===== config.mk =====
export PLATFORM = ihp-sg13g2
export DESIGN_NAME = vote_input_debounce_flat
export DESIGN_NICKNAME = d
export VERILOG_FILES = /design/src/rtl/vote_input_debounce_if.sv /design/src/rtl/vote_input_debounce.sv /design/src/flat_wrapper.sv
export SDC_FILE = /design/constraint.sdc
export NUM_CORES = 1
export LEC_CHECK = 0
export BUFFER_PORTS_ARGS = -buffer_cell sg13g2_buf_1
export CAP_MARGIN = 20
export CORE_MARGIN = 22
export CORE_UTILIZATION = 60
export CTS_BUF_LIST = sg13g2_buf_4
export DETAILED_ROUTE_END_ITERATION = 12
export HOLD_SLACK_MARGIN = 0.08
export PLACE_DENSITY = 0.79
export SLEW_MARGIN = 10
export SYNTH_ARGS = -nofsm -noshare
export SYNTH_HDL_FRONTEND = slang
export SYNTH_SLANG_ARGS = --single-unit

===== constraint.sdc =====
create_clock -name clk -period 1.4 [get_ports clk]
set_clock_uncertainty 0.05 [all_clocks]
set_input_delay 0.28 -clock clk [delete_from_list [all_inputs] [get_ports clk]]
set_output_delay 0.28 -clock clk [all_outputs]
set_load 0.1 [all_outputs]

===== src/rtl/vote_input_debounce_if.sv =====
// Board-side bundle for the voter input conditioning stage:
// raw switch levels in, clean levels plus status out.
interface vote_input_debounce_if;
    logic x_raw;
    logic y_raw;
    logic z_raw;
    logic x;
    logic y;
    logic z;
    logic changed;
    logic vote_valid;

    // Board / stimulus side: drives raw levels, observes results.
    modport master (
        output x_raw,
        output y_raw,
        output z_raw,
        input  x,
        input  y,
        input  z,
        input  changed,
        input  vote_valid
    );

    // Conditioning stage side.
    modport slave (
        input  x_raw,
        input  y_raw,
        input  z_raw,
        output x,
        output y,
        output z,
        output changed,
        output vote_valid
    );
endinterface


===== src/rtl/vote_input_debounce.sv =====
// Three-channel synchroniser + debouncer feeding the majority voter,
// with a shared change strobe and a startup hold-off flag.
module vote_input_debounce #(
    parameter int STABLE_CYCLES = 1000000,
    parameter int CNT_W         = 20
) (
    input logic                    clk,
    input logic                    rst,
    vote_input_debounce_if.slave   bus
);

    localparam int NCH = 3;

    // Final count value before the output is allowed to follow.
    localparam logic [CNT_W-1:0] LAST = CNT_W'(STABLE_CYCLES - 1);

    logic [NCH-1:0]   raw;
    logic [NCH-1:0]   s1_q;
    logic [NCH-1:0]   s2_q;
    logic [NCH-1:0]   deb_q;
    logic [NCH-1:0]   deb_d;
    logic [NCH-1:0]   fire;
    logic [CNT_W-1:0] cnt_q [NCH];
    logic [CNT_W-1:0] cnt_d [NCH];
    logic             chg_q;
    logic             chg_d;

    logic [CNT_W-1:0] st_cnt_q;
    logic [CNT_W-1:0] st_cnt_d;
    logic [1:0]       arm_q;
    logic [1:0]       arm_d;
    logic             valid_q;
    logic             valid_d;

    assign raw = {bus.z_raw, bus.y_raw, bus.x_raw};

    // Two-flop synchroniser per channel; the only consumer of raw.
    always_ff @(posedge clk) begin
        if (rst) begin
            s1_q <= '0;
            s2_q <= '0;
        end else begin
            s1_q <= raw;
            s2_q <= s1_q;
        end
    end

    // Per-channel stability count: any return to the held level
    // clears it, so bounce always restarts the run from zero.
    always_comb begin
        deb_d = deb_q;
        fire  = '0;
        for (int i = 0; i < NCH; i++) begin
            cnt_d[i] = cnt_q[i];
            if (s2_q[i] == deb_q[i]) begin
                cnt_d[i] = '0;
            end else if (cnt_q[i] == LAST) begin
                deb_d[i] = s2_q[i];
                cnt_d[i] = '0;
                fire[i]  = 1'b1;
            end else begin
                cnt_d[i] = cnt_q[i] + 1'b1;
            end
        end
        chg_d = |fire;
    end

    // Debounced levels, counters and the merged change strobe.
    always_ff @(posedge clk) begin
        if (rst) begin
            deb_q <= '0;
            chg_q <= 1'b0;
            for (int i = 0; i < NCH; i++) begin
                cnt_q[i] <= '0;
            end
        end else begin
            deb_q <= deb_d;
            chg_q <= chg_d;
            for (int i = 0; i < NCH; i++) begin
                cnt_q[i] <= cnt_d[i];
            end
        end
    end

    // Startup hold-off: count to LAST, then two arm stages so the
    // flag rises on the same edge a steady input would first appear.
    always_comb begin
        st_cnt_d = st_cnt_q;
        arm_d    = arm_q;
        valid_d  = valid_q;
        if (!valid_q) begin
            if (st_cnt_q != LAST) begin
                st_cnt_d = st_cnt_q + 1'b1;
            end
            arm_d[0] = arm_q[0] | (st_cnt_q == LAST);
            arm_d[1] = arm_q[0];
            valid_d  = arm_q[1];
        end
    end

    // Startup counter and sticky valid flag.
    always_ff @(posedge clk) begin
        if (rst) begin
            st_cnt_q <= '0;
            arm_q    <= '0;
            valid_q  <= 1'b0;
        end else begin
            st_cnt_q <= st_cnt_d;
            arm_q    <= arm_d;
            valid_q  <= valid_d;
        end
    end

    assign bus.x          = deb_q[0];
    assign bus.y          = deb_q[1];
    assign bus.z          = deb_q[2];
    assign bus.changed    = chg_q;
    assign bus.vote_valid = valid_q;

endmodule


===== src/flat_wrapper.sv =====
// flat-port wrapper written by rule: the top's interface ports become plain ports
module vote_input_debounce_flat 
#(
    parameter int STABLE_CYCLES = 1000000,
    parameter int CNT_W         = 20
)
  (clk, rst, bus_x_raw, bus_y_raw, bus_z_raw, bus_x, bus_y, bus_z, bus_changed, bus_vote_valid);
  vote_input_debounce_if bus_i ();
  input logic clk;
  input logic rst;
  input wire logic [$bits(bus_i.x_raw)-1:0] bus_x_raw;
  input wire logic [$bits(bus_i.y_raw)-1:0] bus_y_raw;
  input wire logic [$bits(bus_i.z_raw)-1:0] bus_z_raw;
  output wire logic [$bits(bus_i.x)-1:0] bus_x;
  output wire logic [$bits(bus_i.y)-1:0] bus_y;
  output wire logic [$bits(bus_i.z)-1:0] bus_z;
  output wire logic [$bits(bus_i.changed)-1:0] bus_changed;
  output wire logic [$bits(bus_i.vote_valid)-1:0] bus_vote_valid;
  assign bus_i.x_raw = bus_x_raw;
  assign bus_i.y_raw = bus_y_raw;
  assign bus_i.z_raw = bus_z_raw;
  assign bus_x = bus_i.x;
  assign bus_y = bus_i.y;
  assign bus_z = bus_i.z;
  assign bus_changed = bus_i.changed;
  assign bus_vote_valid = bus_i.vote_valid;
  vote_input_debounce #(.STABLE_CYCLES(STABLE_CYCLES), .CNT_W(CNT_W)) u_core (.clk(clk), .rst(rst), .bus(bus_i));
endmodule

===== ihp-sg13g2_excerpts/config.mk =====
# From ihp-sg13g2/config.mk (excerpt)
# A value set with ?= is a default, which the design's own settings replace.
export DONT_USE_CELLS += \
sg13g2_lgcp_1 \
sg13g2_sighold \
sg13g2_slgcp_1 \
sg13g2_dfrbp_2
export CORE_MARGIN ?= 17.5
export PLACE_DENSITY ?= 0.65
export MIN_ROUTING_LAYER    ?= Metal2
export MAX_ROUTING_LAYER    ?= Metal5

===== ihp-sg13g2_excerpts/tech.lef =====
# From ihp-sg13g2/lef/sg13g2_tech.lef (excerpt)
LAYER Metal2
  TYPE ROUTING ;
  DIRECTION VERTICAL ;
  PITCH 0.48 ;
  WIDTH 0.20 ;
END Metal2
LAYER Metal3
  TYPE ROUTING ;
  DIRECTION HORIZONTAL ;
  PITCH 0.42 ;
  WIDTH 0.20 ;
END Metal3
LAYER Metal4
  TYPE ROUTING ;
  DIRECTION VERTICAL ;
  PITCH 0.48 ;
  WIDTH 0.20 ;
END Metal4
LAYER Metal5
  TYPE ROUTING ;
  DIRECTION HORIZONTAL ;
  PITCH 0.42 ;
  WIDTH 0.20 ;
END Metal5
# From ihp-sg13g2/lef/sg13g2_stdcell.lef (excerpt)
SITE CoreSite
  CLASS CORE ;
  SIZE 0.48 BY 3.78 ;
END CoreSite

===== ihp-sg13g2_excerpts/setRC.tcl =====
# From ihp-sg13g2/setRC.tcl (excerpt)
# Resistance in kohm and capacitance in pF, per um of wire. Final timing uses extracted values instead.
set_layer_rc -layer Metal2 -resistance 2.53519E-03 -capacitance 1.69121E-04
set_layer_rc -layer Metal3 -resistance 1.54329E-03 -capacitance 1.82832E-04
set_layer_rc -layer Metal4 -resistance 6.31424E-04 -capacitance 1.66454E-04
set_layer_rc -layer Metal5 -resistance 6.84051E-04 -capacitance 8.57431E-05
set_wire_rc -signal -resistance 2.07259E-03 -capacitance 1.73072E-04
set_wire_rc -clock -resistance 2.48603E-03 -capacitance 1.44812E-04

===== ihp-sg13g2_excerpts/cells.lib =====
/* An excerpt, not the whole library; the values are those that the flow read. Cells: for some kinds
   of gate, the type with the most instances after synthesis. It also covers part of the worst setup
   path after synthesis. Delay tables are given for some arcs of that path, cut to the rows and
   columns near its slews and loads. Of an arc's conditions, only those that set its delay on the
   path are kept. Further tables are examples, with their first few index points only. Other cells,
   attributes and tables are omitted. */
/* ihp-sg13g2/lib/sg13g2_stdcell_typ_1p20V_25C.lib */
library (sg13g2_stdcell_typ_1p20V_25C) {
  delay_model : table_lookup;
  capacitive_load_unit (1,pf);
  leakage_power_unit : "1pW";
  time_unit : "1ns";
  voltage_unit : "1V";
  input_threshold_pct_fall : 50;
  input_threshold_pct_rise : 50;
  nom_temperature : 25;
  nom_voltage : 1.2;
  output_threshold_pct_fall : 50;
  output_threshold_pct_rise : 50;
  slew_lower_threshold_pct_fall : 20;
  slew_lower_threshold_pct_rise : 20;
  slew_upper_threshold_pct_fall : 80;
  slew_upper_threshold_pct_rise : 80;
  operating_conditions (sg13g2_stdcell_typ_1p20V_25C) {
    process : 1;
    temperature : 25;
    voltage : 1.2;
  }
  lu_table_template (TIMING_DELAY_7x7ds1) {
    variable_1 : input_net_transition;
    variable_2 : total_output_net_capacitance;
  }
  power_lut_template (passive_POWER_7x1ds1) {
    variable_1 : input_transition_time;
  }
  cell (sg13g2_dfrbpq_1) {
    area : 48.9888;
    cell_leakage_power : 510.516;
    pin (Q) {
      direction : "output";
      function : "IQ";
      timing () {
        related_pin : "CLK";
        timing_sense : non_unate;
        timing_type : rising_edge;
        cell_fall (TIMING_DELAY_7x7ds1) {
          index_1 ("0.0186, 0.0966");
          index_2 ("0.0648, 0.108, 0.18");
          values ( \
            "0.300859, 0.396453, 0.555453", \
            "0.338701, 0.434144, 0.593605" \
          );
        }
      }
    }
    pin (CLK) {
      direction : "input";
      capacitance : 0.00276968;
      rise_capacitance : 0.00296935;
      fall_capacitance : 0.00253673;
      internal_power () {
        rise_power (passive_POWER_7x1ds1) {
          index_1 ("0.0186, 0.0966, 0.174");
          values ( \
            "0.0110468, 0.0106605, 0.0106869" \
          );
        }
      }
    }
    pin (D) {
      direction : "input";
      capacitance : 0.00141962;
      rise_capacitance : 0.00140953;
      fall_capacitance : 0.00142972;
    }
    pin (RESET_B) {
      direction : "input";
      capacitance : 0.00508666;
      rise_capacitance : 0.00509659;
      fall_capacitance : 0.00507838;
    }
    ff (IQ,IQN) {
      clear : "RESET_B'";
      clocked_on : "CLK";
      next_state : "D";
    }
  }
  cell (sg13g2_inv_1) {
    area : 5.4432;
    cell_leakage_power : 63.0032;
    pin (Y) {
      direction : "output";
      function : "!(A)";
    }
    pin (A) {
      direction : "input";
      capacitance : 0.00286745;
      rise_capacitance : 0.0029192;
      fall_capacitance : 0.00281571;
    }
  }
  cell (sg13g2_nand2_1) {
    area : 7.2576;
    cell_leakage_power : 81.2456;
    pin (Y) {
      direction : "output";
      function : "!(A*B)";
    }
    pin (A) {
      direction : "input";
      capacitance : 0.00288593;
      rise_capacitance : 0.00292764;
      fall_capacitance : 0.00284422;
    }
    pin (B) {
      direction : "input";
      capacitance : 0.00297812;
      rise_capacitance : 0.00309603;
      fall_capacitance : 0.0028602;
    }
  }
  cell (sg13g2_nand4_1) {
    area : 10.8864;
    pin (Y) {
      direction : "output";
      function : "!(A*B*C*D)";
      timing () {
        related_pin : "C";
        timing_sense : negative_unate;
        timing_type : combinational;
        cell_fall (TIMING_DELAY_7x7ds1) {
          index_1 ("0.0966, 0.174, 0.3294, 0.6408");
          index_2 ("0.001, 0.0234, 0.039");
          values ( \
            "0.10484, 0.287102, 0.410026", \
            "0.122763, 0.31317, 0.436788", \
            "0.149237, 0.359991, 0.487556", \
            "0.184844, 0.43981, 0.57861" \
          );
        }
      }
    }
    pin (A) {
      direction : "input";
      capacitance : 0.00287103;
      rise_capacitance : 0.00290247;
      fall_capacitance : 0.00283958;
    }
    pin (B) {
      direction : "input";
      capacitance : 0.00301034;
      rise_capacitance : 0.00310698;
      fall_capacitance : 0.00291369;
    }
    pin (C) {
      direction : "input";
      capacitance : 0.00302907;
      rise_capacitance : 0.00313842;
      fall_capacitance : 0.00291972;
    }
    pin (D) {
      direction : "input";
      capacitance : 0.00299934;
      rise_capacitance : 0.00312127;
      fall_capacitance : 0.00287742;
    }
  }
  cell (sg13g2_nor2_1) {
    area : 7.2576;
    cell_leakage_power : 82.9235;
    pin (Y) {
      direction : "output";
      function : "!(A+B)";
    }
    pin (A) {
      direction : "input";
      capacitance : 0.00304068;
      rise_capacitance : 0.00301218;
      fall_capacitance : 0.00306918;
    }
    pin (B) {
      direction : "input";
      capacitance : 0.00291906;
      rise_capacitance : 0.00299277;
      fall_capacitance : 0.00284534;
    }
  }
  cell (sg13g2_nor2_2) {
    area : 10.8864;
    pin (Y) {
      direction : "output";
      function : "!(A+B)";
      timing () {
        related_pin : "B";
        timing_sense : negative_unate;
        timing_type : combinational;
        cell_rise (TIMING_DELAY_7x7ds1) {
          index_1 ("0.0186, 0.0966");
          index_2 ("0.001, 0.0234");
          values ( \
            "0.0310609, 0.0993172", \
            "0.0515849, 0.133242" \
          );
        }
      }
    }
    pin (A) {
      direction : "input";
      capacitance : 0.00580332;
      rise_capacitance : 0.0057576;
      fall_capacitance : 0.00584904;
    }
    pin (B) {
      direction : "input";
      capacitance : 0.00560432;
      rise_capacitance : 0.00575112;
      fall_capacitance : 0.00545751;
    }
  }
  cell (sg13g2_nor4_2) {
    area : 21.7728;
    pin (Y) {
      direction : "output";
      function : "!(A+B+C+D)";
      timing () {
        related_pin : "C";
        timing_sense : negative_unate;
        timing_type : combinational;
        cell_rise (TIMING_DELAY_7x7ds1) {
          index_1 ("0.0186, 0.0966");
          index_2 ("0.001, 0.0468");
          values ( \
            "0.0914896, 0.366506", \
            "0.115165, 0.392629" \
          );
        }
      }
    }
    pin (A) {
      direction : "input";
      capacitance : 0.00575888;
      rise_capacitance : 0.00569235;
      fall_capacitance : 0.0058254;
    }
    pin (B) {
      direction : "input";
      capacitance : 0.00571716;
      rise_capacitance : 0.00569981;
      fall_capacitance : 0.0057345;
    }
    pin (C) {
      direction : "input";
      capacitance : 0.00567206;
      rise_capacitance : 0.00570015;
      fall_capacitance : 0.00564397;
    }
    pin (D) {
      direction : "input";
      capacitance : 0.00553397;
      rise_capacitance : 0.00571868;
      fall_capacitance : 0.00534926;
    }
  }
  cell (sg13g2_xor2_1) {
    area : 14.5152;
    cell_leakage_power : 184.817;
    pin (X) {
      direction : "output";
      function : "(A^B)";
      timing () {
        related_pin : "B";
        timing_sense : positive_unate;
        timing_type : combinational;
        when : "!A";
        cell_fall (TIMING_DELAY_7x7ds1) {
          index_1 ("0.0966, 0.174");
          index_2 ("0.001, 0.0234");
          values ( \
            "0.112178, 0.174534", \
            "0.133433, 0.197358" \
          );
        }
      }
    }
    pin (A) {
      direction : "input";
      capacitance : 0.00574527;
      rise_capacitance : 0.00581365;
      fall_capacitance : 0.00567688;
    }
    pin (B) {
      direction : "input";
      capacitance : 0.00513561;
      rise_capacitance : 0.00521677;
      fall_capacitance : 0.00505445;
    }
  }
}

After elaboration in Yosys (flattened, before gate mapping):

Memories as Yosys holds them, arrays and structs flattened.
Cells that the tools add are included.

* memories: 1
* bits in read-only memories: 0
* word-level logic and storage cells: 54
* input port bits: 5
* RAM bits: 60
* bits in registers: 33
* latch bits: 0

* divide/modulo/power cells: 0
* $mul: 0
* bitwise logic cells: 8
* equal/unequal tests: 8
* shift-type cells: 0
* reductions and logical operators: 5
* $add $sub $neg: 4
* magnitude comparators: 0
* mux-type cells: 19

Memory list
* u_core.cnt_q: depth 3, width 20, read ports 3, clocked after Yosys merged registers in 0, write ports 3, RTL line vote_input_debounce.sv:23 `logic [CNT_W-1:0] cnt_q [NCH];`

Operator list (count)
* 20-bit two-way mux: 9
* 20-bit by 1-bit adder with 20-bit output (second input constant): 4
* 20-bit equality test (second input constant): 4
* 20-bit inequality test (second input constant): 1
* 1-bit two-way mux: 10
* 2-bit AND reduction: 4
* 1-bit NOT: 4
* 1-bit bitwise OR: 4
* 1-bit equality test: 3
* 3-bit OR reduction: 1

Logic depth before layout (Yosys ltp):

* depth after elaboration: 4
* depth in mapped cells: 9
* gate-level depth less buffers: 5

Least setup slack after synthesis:

No wires, ideal clock.

* kind: reg-to-reg
* start: register u_core.valid_q, in the netlist u_core.bus.vote_valid
* end: register u_core.st_cnt_q[18]
* cell stages (with the launch flop): 6
* path buffers: 0
* arrival time: 1216 ps
* library setup time: 120 ps
* path slack: 14 ps
* path through: dfrbpq_1 -> nand2b_1 -> nor4_2 -> nand4_1 -> xor2_1 -> nor2_2

* longest elaborated chain between the ends: 2

RTL lines
* start, declared: RTL line vote_input_debounce.sv:32 `logic valid_q;`
* start signal, assigned: RTL line vote_input_debounce.sv:110 `valid_q <= valid_d;`
* 1-bit NOT (no source line)
* 2-bit AND reduction (no source line)
* end signal, assigned: RTL line vote_input_debounce.sv:108 `st_cnt_q <= st_cnt_d;`
* end, declared: RTL line vote_input_debounce.sv:28 `logic [CNT_W-1:0] st_cnt_q;`

Every way passes these cells.
A chain may end at the register's enable or synchronous reset.

Cells and area after synthesis, for the excerpt's cell types:

Instances and area
* dfrbpq_1: count 93, area of all instances 4556.0 µm²
* nor2_1: count 81, area of all instances 587.9 µm²
* xor2_1: count 37, area of all instances 537.1 µm²
* nand2_1: count 29, area of all instances 210.5 µm²
* nand4_1: count 20, area of all instances 217.7 µm²
* inv_1: count 15, area of all instances 81.6 µm²
* nor2_2: count 4, area of all instances 43.5 µm²
* nor4_2: count 2, area of all instances 43.5 µm²
* other types (22): count 176, area of all instances 2012.2 µm²
* total: count 457, area of all instances 8290.0 µm²

Slew, load and delay along the worst setup path after synthesis:

No wires, ideal clock.

* kind: reg-to-reg
* launch clock arrival: 0.0000 ns

Arc by arc
* dfrbpq_1: arc CLK to Q, transitions rise to fall, slew at the input 0.0000 ns, fanout 6, output load 0.1130 pF, arc delay 0.3985 ns, arrival at the output 0.3985 ns
* nand2b_1: arc A_N to Y, transitions fall to fall, slew at the input 0.3462 ns, fanout 2, output load 0.0085 pF, arc delay 0.1774 ns, arrival at the output 0.5759 ns
* nor4_2: arc C to Y, transitions fall to rise, slew at the input 0.0706 ns, fanout 9, output load 0.0297 pF, arc delay 0.2805 ns, arrival at the output 0.8564 ns
* nand4_1: arc C to Y, transitions rise to fall, slew at the input 0.3076 ns, fanout 1, output load 0.0050 pF, arc delay 0.1832 ns, arrival at the output 1.0395 ns
* xor2_1: arc B to X, transitions fall to fall, slew at the input 0.1191 ns, fanout 1, output load 0.0055 pF, arc delay 0.1309 ns, arrival at the output 1.1704 ns
* nor2_2: arc B to Y, transitions fall to rise, slew at the input 0.0689 ns, fanout 1, output load 0.0014 pF, arc delay 0.0457 ns, arrival at the output 1.2161 ns

* arrival time: 1.2161 ns
* data required time: 1.2297 ns
* path slack: 0.0136 ns

==> flow_summary_export.csv <==
group,metric,value,unit
routing,ant_nets,0,
placed_design,port_buffers,9,
routing,drt-total-wl,10700,um
pwr,switching_share,0.130,
cts,cts.reportedPaths.clkPinSlew,0.05,ns
cts,cts.sink_count,93,
pwr,p_leak,281,nW
logic_synthesis,yosysWarnings,2,
cells_and_area,seqCellArea,4560,um^2
routing,vias_per_cell,5.32,
placed_design,dp_worst_setup_slack,0.0125,ns
sta,max_freq,745,MHz
critical_path,crit_required,1.52,ns
global_route,antenna_found_initial,0,
pwr,power_switching,0.608,mW
cts,clock_path_buffers,2,
die,coreArea,13300,um^2
critical_path,endpoint_kind,"register",
sta,post-route-period-util,0.959,
hold_path,hold_path_class,"in2reg",
sta,period_needed,1.34,ns
logic_synthesis,syn_inst,457,
die,num_tap_cells,0,
cells_and_area,syn2layout_area_growth,13.0,%
cells_and_area,design_area,9370,um^2
placed_design,place.gp.congestion,0.491,
sta,slew-limit-headroom,0.827,
sta,fin_hold_ws,0.166,ns
pwr,p_comb_frac,0.017,
die,fp-row-count,30,
routing,wl_per_cell,18.0,um
sta,drv_fanout,1,
sta,setup-tns-final,0,ns
cts,h-tree-depth,4,
cells_and_area,antenna_cells,0,
critical_path,startpoint,"u_core.cnt_q[0][1]",
critical_path,reg2reg_depth,8,
logic_synthesis,synth_area_leaders,"dfrbpq_1 (55%), nor2_1 (7.1%), xor2_1 (6.5%)",
pwr,seq_power_share,0.771,
die,start_util,0.624,
sta,fin_ws,0.0579,ns
sta,setup_viol,0,
logic_synthesis,yosysTopAreaCellShare,0.550,
critical_path,cp_data_arrival_time,1.46,ns
job,cap_violations,0,
global_route,gr-usage-all-layers,0.0590,
logic_synthesis,yosys_most_used_dff,"dfrbpq_1",
run_status,violations,"fanout limit",
die,die_w,162,um
cts,clkLatencyLatePin,0.29,ns
logic_synthesis,ys_seq_area_frac,0.550,
cts,cts_root_buf,"buf_4",
die,ios,10,
die,die_h,162,um
placed_design,dp.final_hpwl,8030,um
cells_and_area,layout-drive-gt1-share,0.0626,
cts,cts_tree,"built",
global_route,grt_pass1_vias,3243,
pwr,vdd_drop_max,5.93,mV
die,die_area,26100,um^2
sta,worst_pin_slew,0.433,ns
critical_path,path_max_fanout,7,
logic_synthesis,synth_cell_types,30,
routing,num_vias,3147,
pwr,power.density,500,nW/um^2
logic_synthesis,syn_avg_cell_area,18.1,um^2
cells_and_area,multiInputGateArea,3400,um^2
routing,dr_wl_metal4,146,um
routing,wl_metal2,6350,um
pwr,p_clk_frac,0.212,
pwr,internal-power,4.07,mW
cts,cts_buffers,17,
critical_path,r2r_slack,0.06,ns
sta,hold_viol_final,0,
placed_design,postPlaceCellArea,8970,um^2
cells_and_area,final_nets,595,
global_route,grt_max_degree,17,
critical_path,start_kind,"register",
run_status,status,"finished with violations",
critical_path,timing.rr.end,"u_core.cnt_q[0][18]",
global_route,gr-total-overflow,0,
sta,drv_slew,0,
logic_synthesis,yosysTopAreaCell,"dfrbpq_1",
routing,drcViolationCount,0,
critical_path,worstReg2RegStart,"u_core.cnt_q[0][1]",
cells_and_area,fillers,615,
routing,drt_first_pass_iters,4,
routing,drt_iter0_markers,145,
critical_path,cp-endpoint,"u_core.cnt_q[0][18]",
logic_synthesis,syn_area,8290,um^2
logic_synthesis,synth_seq_cells,93,
global_route,grt_pass1_wl,18200,um
routing,wl_metal3,4160,um
critical_path,path_class,"reg2reg",
-- power by group through the flow --
stage	registers, mW	clock network [mW]	logic (mW)
2_1_floorplan	3.65	0	0.0621
3_3_place_gp	3.65	0	0.0688
3_5_place_dp	3.65	0	0.0705
4_1_cts	3.60	1.03	0.0740
5_1_grt	3.60	1.10	0.0941
6_report	3.61	0.993	0.0809
-- registers in the layout, indices dropped and copies added (netlist names) --
| signal | cells |
|---|---|
| u_core.cnt_q | 60 |
| u_core.st_cnt_q | 20 |
| u_core.deb_q | 3 |
| u_core.s1_q | 3 |
| u_core.s2_q | 3 |
| u_core.arm_q | 2 |
| u_core.bus.changed | 1 |
| u_core.bus.vote_valid | 1 |
-- repair_timing --
action                                  CTS  global route
hold buffers                              2             1
endpoints found under the setup margin    0            46
resized for setup                         0             9
setup buffers                             0             8
endpoints found under the hold margin     2             1
-- Yosys cell counts, types with 4 or more instances --
library cell	number
buf_1	10
and2_1	8
buf_2	6
xor2_1	37
nor3_1	12
nand4_1	20
nand2b_1	9
and3_1	12
nand3_1	20
and4_1	9
nand2_1	29
dfrbpq_1	93
a21oi_1	7
nor2_1	81
inv_1	15
mux2_1	5
nor2b_1	13
nor2_2	4
xnor2_1	35
nor4_1	12
buf_4	6
-- cell usage in the layout (no fill, tap or decap), types with 3 or more instances in the layout --
| master | synthesis | routed |
|---|---|---|
| nand4_1 | 20 | 20 |
| tiehi | 1 | 93 |
| nand2_1 | 29 | 28 |
| and2_1 | 8 | 8 |
| mux2_1 | 5 | 5 |
| a21oi_1 | 7 | 7 |
| nor3_1 | 12 | 11 |
| buf_2 | 6 | 6 |
| nor4_1 | 12 | 12 |
| nand3_1 | 20 | 20 |
| and3_1 | 12 | 12 |
| inv_1 | 15 | 18 |
| buf_4 | 6 | 17 |
| xor2_1 | 37 | 37 |
| nor2b_1 | 13 | 13 |
| buf_1 | 10 | 36 |
| xnor2_1 | 35 | 35 |
| and4_1 | 9 | 7 |
| nor2_1 | 81 | 81 |
| nor2_2 | 4 | 4 |
| dfrbpq_1 | 93 | 92 |
| nand2b_1 | 9 | 9 |
| dlygate4sd3_1 | 0 | 3 |
-- worst min path at each step --
| stage | start | to | slack, ns | depth (start not counted) |
|---|---|---|---|---|
| 2_1_floorplan | u_core.s1_q[0] | u_core.s2_q[0] | 0.20 | 1 |
| 6_report | rst | u_core.deb_q[1] | 0.17 | 2 |
| 4_1_cts | bus_x_raw | u_core.s1_q[0] | 0.09 | 2 |
| 3_3_place_gp | u_core.s1_q[0] | u_core.s2_q[0] | 0.20 | 1 |
| 5_1_grt | rst | u_core.deb_q[1] | 0.16 | 2 |
| 3_5_place_dp | u_core.s1_q[0] | u_core.s2_q[0] | 0.21 | 1 |
-- per-stage QoR --
stage / std cells / power (mW) / utilization
4_1_cts: 582 / 4.70 / 0.698
2_1_floorplan: 549 / 3.71 / -
3_5_place_dp: 560 / 3.73 / 0.675
5_1_grt: 591 / 4.80 / 0.705
3_3_place_gp: 560 / 3.72 / 0.675
6_report: 591 / 4.68 / 0.705
-- cells by family after synthesis --
| logic type | after synthesis | share of synthesized area |
|---|---|---|
| AND/OR/NAND/NOR | 237 | 0.260 |
| buffers and inverters | 39 | 0.0414 |
| XOR/XNOR | 72 | 0.126 |
| multiplexers | 5 | 0.0109 |
| flip-flops | 93 | 0.550 |
| other | 1 | 0.000875 |
| AO/OA/AOI/OAI | 10 | 0.0116 |
-- critical path: stages, from the launching register on --
cell      delay [ns]
dfrbpq_1        0.22
and4_2          0.20
buf_1           0.09
nand4_1         0.17
buf_2           0.16
buf_1           0.08
nor3_1          0.10
xnor2_1         0.12
nor2_1          0.04
-- area by class of cell --
class                   count  share of cell area
inverters                  15             0.00872
flip-flops and latches     93               0.487
multi-input cells         324               0.363
clock inverters             3             0.00174
tie cells                  93              0.0721
repair buffers             46              0.0415
clock buffers              17              0.0263
-- metal layers --
layer / part of all wire / GRT usage / vias to the layer above
Metal1: - / - / 1762
Metal2: 0.60 / 0.160 / 1341
Metal4: 0.014 / 0 / 0
Metal3: 0.39 / 0.0846 / 44
Metal5: 0 / 0 / -
Note: power is estimated with default switching activity, not from simulation.
